$ cat config.mk
export PLATFORM = asap7
export DESIGN_NAME = hazard_scoreboard
export DESIGN_NICKNAME = d
export VERILOG_FILES = /design/src/rtl/hazard_pkg.sv /design/src/rtl/hazard_operand_match.sv /design/src/rtl/hazard_scoreboard.sv
export SDC_FILE = /design/constraint.sdc
export NUM_CORES = 1
export LEC_CHECK = 0
export BUFFER_PORTS_ARGS = -buffer_cell BUFx2_ASAP7_75t_R
export CAP_MARGIN = 20
export CORE_ASPECT_RATIO = 1.75
export CORE_MARGIN = 1.5
export CORE_UTILIZATION = 30
export CORNER = TC
export CTS_CLUSTER_SIZE = 40
export DETAILED_ROUTE_END_ITERATION = 10
export GPL_ROUTABILITY_DRIVEN = 0
export PLACE_DENSITY = 0.5
export RECOVER_POWER = 25
export SETUP_SLACK_MARGIN = 40.0
export SLEW_MARGIN = 25
export SYNTH_ARGS = -nofsm -noshare
export SYNTH_HDL_FRONTEND = slang
export SYNTH_SLANG_ARGS = --single-unit
$ cat constraint.sdc
# times in ps, capacitances in fF
create_clock -name clk -period 870 [get_ports clk]
set_input_delay 174 -clock clk [delete_from_list [all_inputs] [get_ports clk]]
set_output_delay 174 -clock clk [all_outputs]
set_load 2 [all_outputs]
$ cat src/rtl/hazard_pkg.sv
// Shared types and helpers for the WISC-15 hazard scoreboard.
package hazard_pkg;

    // Widest supported register address; narrower addresses are zero-extended.
    localparam int DST_W  = 8;
    localparam int FWD_RF = 0;

    typedef struct packed {
        logic             v;
        logic [DST_W-1:0] dst;
        logic             load;
    } entry_t;

    function automatic int sel_width(input int depth);
        return $clog2(depth + 1);
    endfunction

endpackage

$ cat src/rtl/hazard_operand_match.sv
// Per-operand search of the scoreboard: youngest matching stage decides
// between forwarding, stalling or reading the register file.
module hazard_operand_match
    import hazard_pkg::*;
#(
    parameter int AW          = 4,
    parameter int DEPTH       = 3,
    parameter int LOAD_READY  = 2,
    parameter int ZERO_REG_EN = 1,
    parameter int SW          = sel_width(DEPTH)
) (
    input  entry_t [DEPTH:1] ent_i,
    input  logic [AW-1:0]    reg_i,
    input  logic             use_i,
    input  logic             fwd_en_i,
    output logic             op_stall_o,
    output logic [SW-1:0]    fwd_sel_o
);

    logic en;
    logic hit;

    assign en = use_i && !(ZERO_REG_EN != 0 && reg_i == '0);

    always_comb begin
        op_stall_o = 1'b0;
        fwd_sel_o  = SW'(FWD_RF);
        hit        = 1'b0;
        for (int k = 1; k <= DEPTH; k++) begin
            if (!hit && en && ent_i[k].v && ent_i[k].dst == DST_W'(reg_i)) begin
                hit = 1'b1;
                if (!fwd_en_i) begin
                    // The last stage writes the register file before ID reads it.
                    op_stall_o = (k < DEPTH);
                end else if (!ent_i[k].load || k >= LOAD_READY) begin
                    fwd_sel_o = SW'(k);
                end else begin
                    op_stall_o = 1'b1;
                end
            end
        end
    end

endmodule

$ cat src/rtl/hazard_scoreboard.sv
// Hazard unit beside ID: shift scoreboard of in-flight writes, stall and
// forward-select generation, saturating stall counter.
module hazard_scoreboard
    import hazard_pkg::*;
#(
    parameter int AW          = 4,
    parameter int DEPTH       = 3,
    parameter int LOAD_READY  = 2,
    parameter int ZERO_REG_EN = 1,
    parameter int CNTW        = 16,
    parameter int SW          = sel_width(DEPTH)
) (
    input  logic            clk,
    input  logic            rst_n,
    input  logic            id_valid,
    input  logic [AW-1:0]   id_rd_reg1,
    input  logic [AW-1:0]   id_rd_reg2,
    input  logic            id_use1,
    input  logic            id_use2,
    input  logic            id_wrt,
    input  logic [AW-1:0]   id_dst,
    input  logic            id_is_load,
    input  logic            fwd_en,
    input  logic            flush,
    output logic            stall,
    output logic [SW-1:0]   fwd_sel1,
    output logic [SW-1:0]   fwd_sel2,
    output logic [CNTW-1:0] stall_cnt
);

    entry_t [DEPTH:1] e_q, e_d;
    logic [CNTW-1:0]  cnt_q, cnt_d;
    logic             st1, st2;

    hazard_operand_match #(
        .AW(AW), .DEPTH(DEPTH), .LOAD_READY(LOAD_READY),
        .ZERO_REG_EN(ZERO_REG_EN), .SW(SW)
    ) u_op1 (
        .ent_i(e_q), .reg_i(id_rd_reg1), .use_i(id_valid & id_use1),
        .fwd_en_i(fwd_en), .op_stall_o(st1), .fwd_sel_o(fwd_sel1)
    );

    hazard_operand_match #(
        .AW(AW), .DEPTH(DEPTH), .LOAD_READY(LOAD_READY),
        .ZERO_REG_EN(ZERO_REG_EN), .SW(SW)
    ) u_op2 (
        .ent_i(e_q), .reg_i(id_rd_reg2), .use_i(id_valid & id_use2),
        .fwd_en_i(fwd_en), .op_stall_o(st2), .fwd_sel_o(fwd_sel2)
    );

    assign stall     = (st1 | st2) & ~flush;
    assign stall_cnt = cnt_q;

    always_comb begin
        e_d = '0;
        for (int k = 2; k <= DEPTH; k++) begin
            e_d[k] = e_q[k-1];
        end
        if (id_valid && id_wrt && !stall && !flush) begin
            e_d[1].v    = 1'b1;
            e_d[1].dst  = DST_W'(id_dst);
            e_d[1].load = id_is_load;
        end
        // Flush squashes both the ID instruction and the one just issued.
        if (flush) begin
            e_d[2] = '0;
        end
        cnt_d = cnt_q;
        if (stall && cnt_q != '1) begin
            cnt_d = cnt_q + 1'b1;
        end
    end

    always_ff @(posedge clk or negedge rst_n) begin
        if (!rst_n) begin
            e_q   <= '0;
            cnt_q <= '0;
        end else begin
            e_q   <= e_d;
            cnt_q <= cnt_d;
        end
    end

endmodule
==> results of run 1 <==
cells in the final DEF, fill, tap and decap left out, drive strengths merged, types with 5 or more instances in the layout:
cell type,n
INV,27
DFFASRHQN,32
AO21,7
XNOR2,19
AND2,12
AND4,5
OR3,13
TIEHI,32
NOR2,8
XOR2,16
OR5,5
BUF,48
OR4,6
cell usage after synthesis, types with 2 or more instances:
| cell type | count |
|---|---|
| AO21x1 | 6 |
| XNOR2x2 | 12 |
| INVx1 | 27 |
| OAI21x1 | 3 |
| AOI22x1 | 2 |
| OR3x2 | 4 |
| OR3x1 | 9 |
| AND4x1 | 5 |
| XNOR2x1 | 7 |
| AND2x4 | 3 |
| AND3x1 | 3 |
| DFFASRHQNx1 | 32 |
| XOR2x2 | 16 |
| OR4x1 | 5 |
| AND2x2 | 9 |
| AND5x1 | 3 |
| NAND3x1 | 2 |
| OR5x1 | 4 |
| NOR2x1 | 8 |
where the power goes:
group / switching (mW) / total, mW / internal [mW]
Combinational: 0.00510 / 0.0101 / 0.00495
Sequential: 0.000773 / 0.0276 / 0.0268
Clock: 0.0137 / 0.0318 / 0.0180
per-stage QoR:
| step | cell area (sq um) | std cells | utilization, % |
|---|---|---|---|
| global route | 34.13 | 335 | 39.71 |
| finish | 34.13 | 335 | 39.71 |
| detailed placement | 33.27 | 328 | 38.71 |
| floorplan | 27.99 | 200 | - |
| global placement | 33.27 | 328 | 38.71 |
| CTS | 34.13 | 335 | 39.71 |
state kept, by name, summed over array words and instances, names as in the netlist:
name       flops
e_q           11
e_d            5
stall_cnt     16
cells by family after synthesis:
family,count (synthesis),synth area share (%)
compound gates,12,4.762
xor+xnor,35,21.46
buf+inv,30,5.692
flops,32,45.54
other cells,1,0.1642
simple gates,59,22.39
worst max-delay path by stage:
stage | end | slack, ps
final | stall | 281
after global routing | stall | 273
after CTS | stall | 281
after detailed placement | stall | 282
after global placement | stall | 282
after floorplan | stall | 341
metal layers:
metal  share of wire [%]  up-vias  GRT usage (%)
M7                     0        -              0
M6                     0        0              0
M5                   5.3        0          2.113
M4                   8.4       29          2.113
M3                    52       75          8.863
M2                    34      958          7.735
M1                     -      660              -
area by class of cell:
class | count | area [sq um]
Timing Repair Buffer | 41 | 2.989
Multi-Input combinational cell | 106 | 12.95
Tap cell | 90 | 2.624
Clock buffer | 7 | 0.8602
Sequential cell | 32 | 12.13
Tie cell | 32 | 1.400
Inverter | 27 | 1.181
Fill cell | 477 | 51.82
critical path: cells and delay by family:
family | cells | cell delay [ps]
AO/OA/AOI/OAI | 1 | 25
XOR/XNOR | 1 | 37
buffers and inverters | 2 | 47
AND/OR/NAND/NOR | 4 | 130
==> results.md, run 1 <==
* Vias after detailed routing at 1722
* Share of the clock period used by the worst path at 67.74%
* Clock Tree Root: BUFx4
* Routed wl M3 at 272 um
* Critical Path Source: id_rd_reg2[2]
* Number of setup buffers added after CTS at 0
* Post-synthesis register bit count at 32
* Vias/cell at 5.140
* Cell count after synthesis at 169
* Final number of max-transition violations at 0
* Cells taking the most area after synthesis: DFFASRHQNx1 46%, XOR2x2 9.6%, XNOR2x2 7.2%, XNOR2x1 4.6%, INVx1 4.4%
* Cell taking the most area after synthesis: DFFASRHQNx1
* DRT Wirelength at 524 um
* Worst path cell trace: BUFx2 -> XNOR2x2 -> OR5x1 -> OR3x1 -> AO21x1 -> AND2x2 -> NOR2x1 -> BUFx2
* Pin count of the biggest net entering global routing at 33
* TritonCTS buffer count at 5
* Total die area at 156.6 sq um
* DRC errors left at 0
* Die height at 15.47 um
* Wire length of the first global-routing pass at 829 um
* Slew at the pin with the worst max-slew slack at 144.4 ps
* Data required, critical path at 696 ps
* Arrival @ worst endpoint at 415 ps
* Hold/Removal Path Class: flop to flop
* Resized Gates After CTS at 0
* Layout Nets at 266
* Max-Slew Margin vs Limit at 54.89%
* Worst stage delay on the critical path at 53 ps
* Peak supply drop at 619.2 uV
* Fraction of layout cells with a size suffix above 1 at 39.18%
* Kind of end point of the critical path: primary output
* Clk Latency, worst-skew pair at 54 ps
* Worst hold path depth at 1
* Number of placement rows at 45
* Kind of critical path: primary input to primary output
* Top FF cell, synth: DFFASRHQNx1
* Fmax at 1.697 GHz
* TritonRoute pass-1 iters at 2
* Crit Path Max Fanout at 4
* Count of final setup violators at 0
* Launch point of the worst hold path: e_q[9]$_DFF_PN0_
* Area fraction of the dominant cell type after synthesis at 45.54%
* Place WS at 281.8 ps
* Ant. Diodes at 0
* Setup slack, reg-to-reg at 486 ps
* Synthesized area at 26.64 sq um
* Number of hold violations in the final report at 0
* Min Tclk post-route at 589.4 ps
* RR Startpoint: stall_cnt[1]$_DFFE_PN0P_
* CTS tree: done
* Number of hold-repair buffers added at the cts stage at 0
* Fraction of registers with async set/reset at 100.0%
* Post-Route Skew at 2.990 ps
* Sequential fraction of the synthesis area at 45.54%
* Count of synthesis-stage warnings from yosys at 1
* Maximum buffer depth of the clock tree at 2
* MaxCap Viol Count at 0
* Synth Area per Inst at 0.1576 sq um
* M2 wire length at 179 um
* Combined global-route utilization of all metal layers at 4.273%
* Length in cells of the worst reg-to-reg path at 7
* Routed wire length per instance at 1.564 um
* Cell area power density at 2033 nW/um^2
* Run status: complete, no violations
* Total negative setup slack at 0 ps
* Worst slack on hold paths at 52.83 ps
* Slowest cell on the critical path: OR5x1
* Count of H-tree levels built during CTS at 2
* CTS sink count at 32
* Remaining global-route overflow at 0
* Buffers on Ports at 41
* Amount of wire on M4 after detailed routing at 44 um
* Startpoint class of the critical path: primary input
* Initial standard-cell utilization of the core at 30.99%
* CP dominant cell by count: BUFx2
* RSZ-0062 raised after global routing: no
* Post-layout worst setup margin at 280.6 ps
* DP HPWL at 429 um
* Terminus of the critical flop-to-flop path: stall_cnt[4]$_DFFE_PN0P_
* Die outline width at 10.12 um
* Sink of the worst hold path: e_d[29]$_DFF_PN0_
* Layout Area Growth over Synthesis at 28.13%
* Distinct cell type count after synthesis at 28
* Static Leakage at 24.39 nW
* Final Power at 0.06941 mW
* ANT nets after route at 0
* Clock-pin slew on the worst setup and hold paths at 19 ps
* Starting DRT DRC Count at 22
* Number of global-route vias before repair at 1671
* Floorplan core area at 85.95 sq um
* Top-level port count at 42
(Power assumes the default switching activity.)
==> run 2: changes to the inputs <==
--- a/config.mk
+++ b/config.mk
@@ -14,7 +14,7 @@
 export CTS_CLUSTER_SIZE = 40
 export DETAILED_ROUTE_END_ITERATION = 10
 export GPL_ROUTABILITY_DRIVEN = 0
-export PLACE_DENSITY = 0.5
+export PLACE_DENSITY = 0.52
 export RECOVER_POWER = 25
 export SETUP_SLACK_MARGIN = 40.0
 export SLEW_MARGIN = 25
==> constraint.sdc (replaced) <==
# times in ps, capacitances in fF
create_clock -name clk -period 484 [get_ports clk]
set_input_delay 96.8 -clock clk [delete_from_list [all_inputs] [get_ports clk]]
set_output_delay 96.8 -clock clk [all_outputs]
set_load 2 [all_outputs]
==> run 2 against run 1 <==
  * Global-route usage decreased by 0.058 points
  * Setup slack got worse by 230 ps
  * Sequential power increased by 79%
  * Critical path depth decreased by 1
  * Wire length decreased by 1.3%
  * Non-clock buffer count increased by 2
  * Combinational power increased by 80%
  * Design area increased by 0.98%
  * Die area unchanged
  * Clock power increased by 72%
==> results.md, run 2 (same netlist as run 1, synthesis figures left out) <==
* Run status: complete, no violations
* Starting DRT DRC Count at 17
* Peak supply drop at 1042 uV
* Fraction of layout cells with a size suffix above 1 at 40.32%
* Die outline width at 10.12 um
* Arrival @ worst endpoint at 335 ps
* CTS sink count at 32
* Max reg flops at 16
* Number of placement rows at 45
* Launch point of the worst hold path: e_d[29]$_DFF_PN0_
* Routed wl M3 at 262 um
* M2 wire length at 181 um
* CTS tree: done
* Slew at the pin with the worst max-slew slack at 145.5 ps
* Startpoint class of the critical path: flop
* Clock-pin slew on the worst setup and hold paths at 20 ps
* Most frequent cells in the layout: 42 x BUFx2, 32 x DFFASRHQNx1, 32 x TIEHIx1
* Worst slack on hold paths at 53.64 ps
* Crit Path Max Fanout at 3
* Max-Slew Margin vs Limit at 54.55%
* RR Startpoint: stall_cnt[1]$_DFFE_PN0P_
* Combined global-route utilization of all metal layers at 4.215%
* Buffers on Ports at 41
* Pin count of the biggest net entering global routing at 33
* Worst hold path depth at 1
* Min Tclk post-route at 432.2 ps
* Clock Tree Root: BUFx4
* Kind of end point of the critical path: primary output
* Ant. Diodes at 0
* Post-Route Skew at 2.553 ps
* Number of global-route vias before repair at 1674
* Maximum buffer depth of the clock tree at 2
* Share of the clock period used by the worst path at 89.30%
* Length in cells of the worst reg-to-reg path at 7
* Cell area power density at 3555 nW/um^2
* Amount of wire on M4 after detailed routing at 40 um
* Routed wire length per instance at 1.530 um
* Vias/cell at 5.050
* Number of hold-repair buffers added at the cts stage at 0
* TritonCTS buffer count at 5
* Number of hold violations in the final report at 0
* Setup slack, reg-to-reg at 96 ps
* Remaining global-route overflow at 0
* Sink of the worst hold path: e_q[29]$_DFF_PN0_
* Static Leakage at 25.19 nW
* Total die area at 156.6 sq um
* Die height at 15.47 um
* ANT nets after route at 0
* Count of H-tree levels built during CTS at 2
* Count of final setup violators at 0
* Vias after detailed routing at 1707
* Leading cell type in the layout, fill and taps excluded: BUFx2
* Total negative setup slack at 0 ps
* RSZ-0062 raised after global routing: no
* TritonRoute pass-1 iters at 2
* Floorplan core area at 85.95 sq um
* DRT Wirelength at 517 um
* Top-level port count at 42
* Layout Area Growth over Synthesis at 29.39%
* Wire length of the first global-routing pass at 830 um
* Layout Nets at 268
* Kind of critical path: flop to primary output
* Final number of max-transition violations at 0
* Hold/Removal Path Class: flop to flop
* Terminus of the critical flop-to-flop path: stall_cnt[4]$_DFFE_PN0P_
* Data required, critical path at 387 ps
* MaxCap Viol Count at 0
* Clk Latency, worst-skew pair at 53 ps
* DP HPWL at 424.8 um
* Fmax at 2.314 GHz
* Initial standard-cell utilization of the core at 30.99%
* DRC errors left at 0
-- run 2: cell types whose count changed in the layout (fill, tap and decap cells not counted) --
cell	change
AND2x2	-1
NOR2x2	+1
BUFx8	-1
BUFx3	+2
NOR2x1	-1
AND2x4	+1
BUFx2	+1
BUFx6f	+1
-- run 2: per-stage QoR --
stage	setup WS, ps	cells	cell area (sq um)	utilization, %	power, mW
finish	51.79	338	34.47	40.10	0.1225
global route	40.87	338	34.47	40.10	0.1277
CTS	42.41	336	34.18	39.76	0.1242
detailed placement	48.52	328	33.27	38.71	0.06916
global placement	49.68	328	33.27	38.71	0.06915
floorplan	109.2	200	27.99	-	0.06213
-- run 2: where the power goes --
group	internal, mW	switching, mW	total [mW]
registers	0.0482	0.00138	0.0495
logic	0.00896	0.00920	0.0182
clock network	0.0295	0.0253	0.0548
total	0.0866	0.0359	0.123
-- run 2: layout make-up --
class,count,area [sq um]
Fill cell,478,51.48
Multi-Input combinational cell,106,13.06
Sequential cell,32,12.13
Timing Repair Buffer,43,3.237
Tap cell,90,2.624
Tie cell,32,1.400
Inverter,27,1.181
Clock buffer,8,0.8311
-- run 2: routing by layer --
metal / global-route usage (%) / vias up / share of wire (%)
M6: 0 / 0 / 0
M1: - / 664 / -
M3: 8.539 / 75 / 51
M4: 1.823 / 25 / 7.7
M5: 2.294 / 0 / 6.4
M7: 0 / - / 0
M2: 7.928 / 943 / 35
-- run 2: worst max path at each step --
| stage | startpoint | end | slack, ps | cells after the start |
|---|---|---|---|---|
| after floorplan | id_rd_reg1[1] | stall | 109 | 6 |
| after global placement | id_rd_reg1[3] | stall | 50 | 8 |
| after detailed placement | id_rd_reg2[3] | stall | 49 | 8 |
| after CTS | e_d[24]$_DFF_PN0_ | stall | 42 | 7 |
| after global routing | e_d[23]$_DFF_PN0_ | stall | 41 | 7 |
| final | e_d[23]$_DFF_PN0_ | stall | 52 | 7 |
-- run 2: timing repair --
item	CTS	global route
setup buffers	0	2
gates resized for setup	2	2
pin swaps	0	5
setup endpoints to repair	1	1
-- run 2: critical path, stage by stage (launching register included) --
cell         delay [ps]
DFFASRHQNx1          71
XNOR2x2              41
OR5x1                52
OR3x1                33
AO21x1               27
AND2x4               23
NOR2x2               13
BUFx6f               20
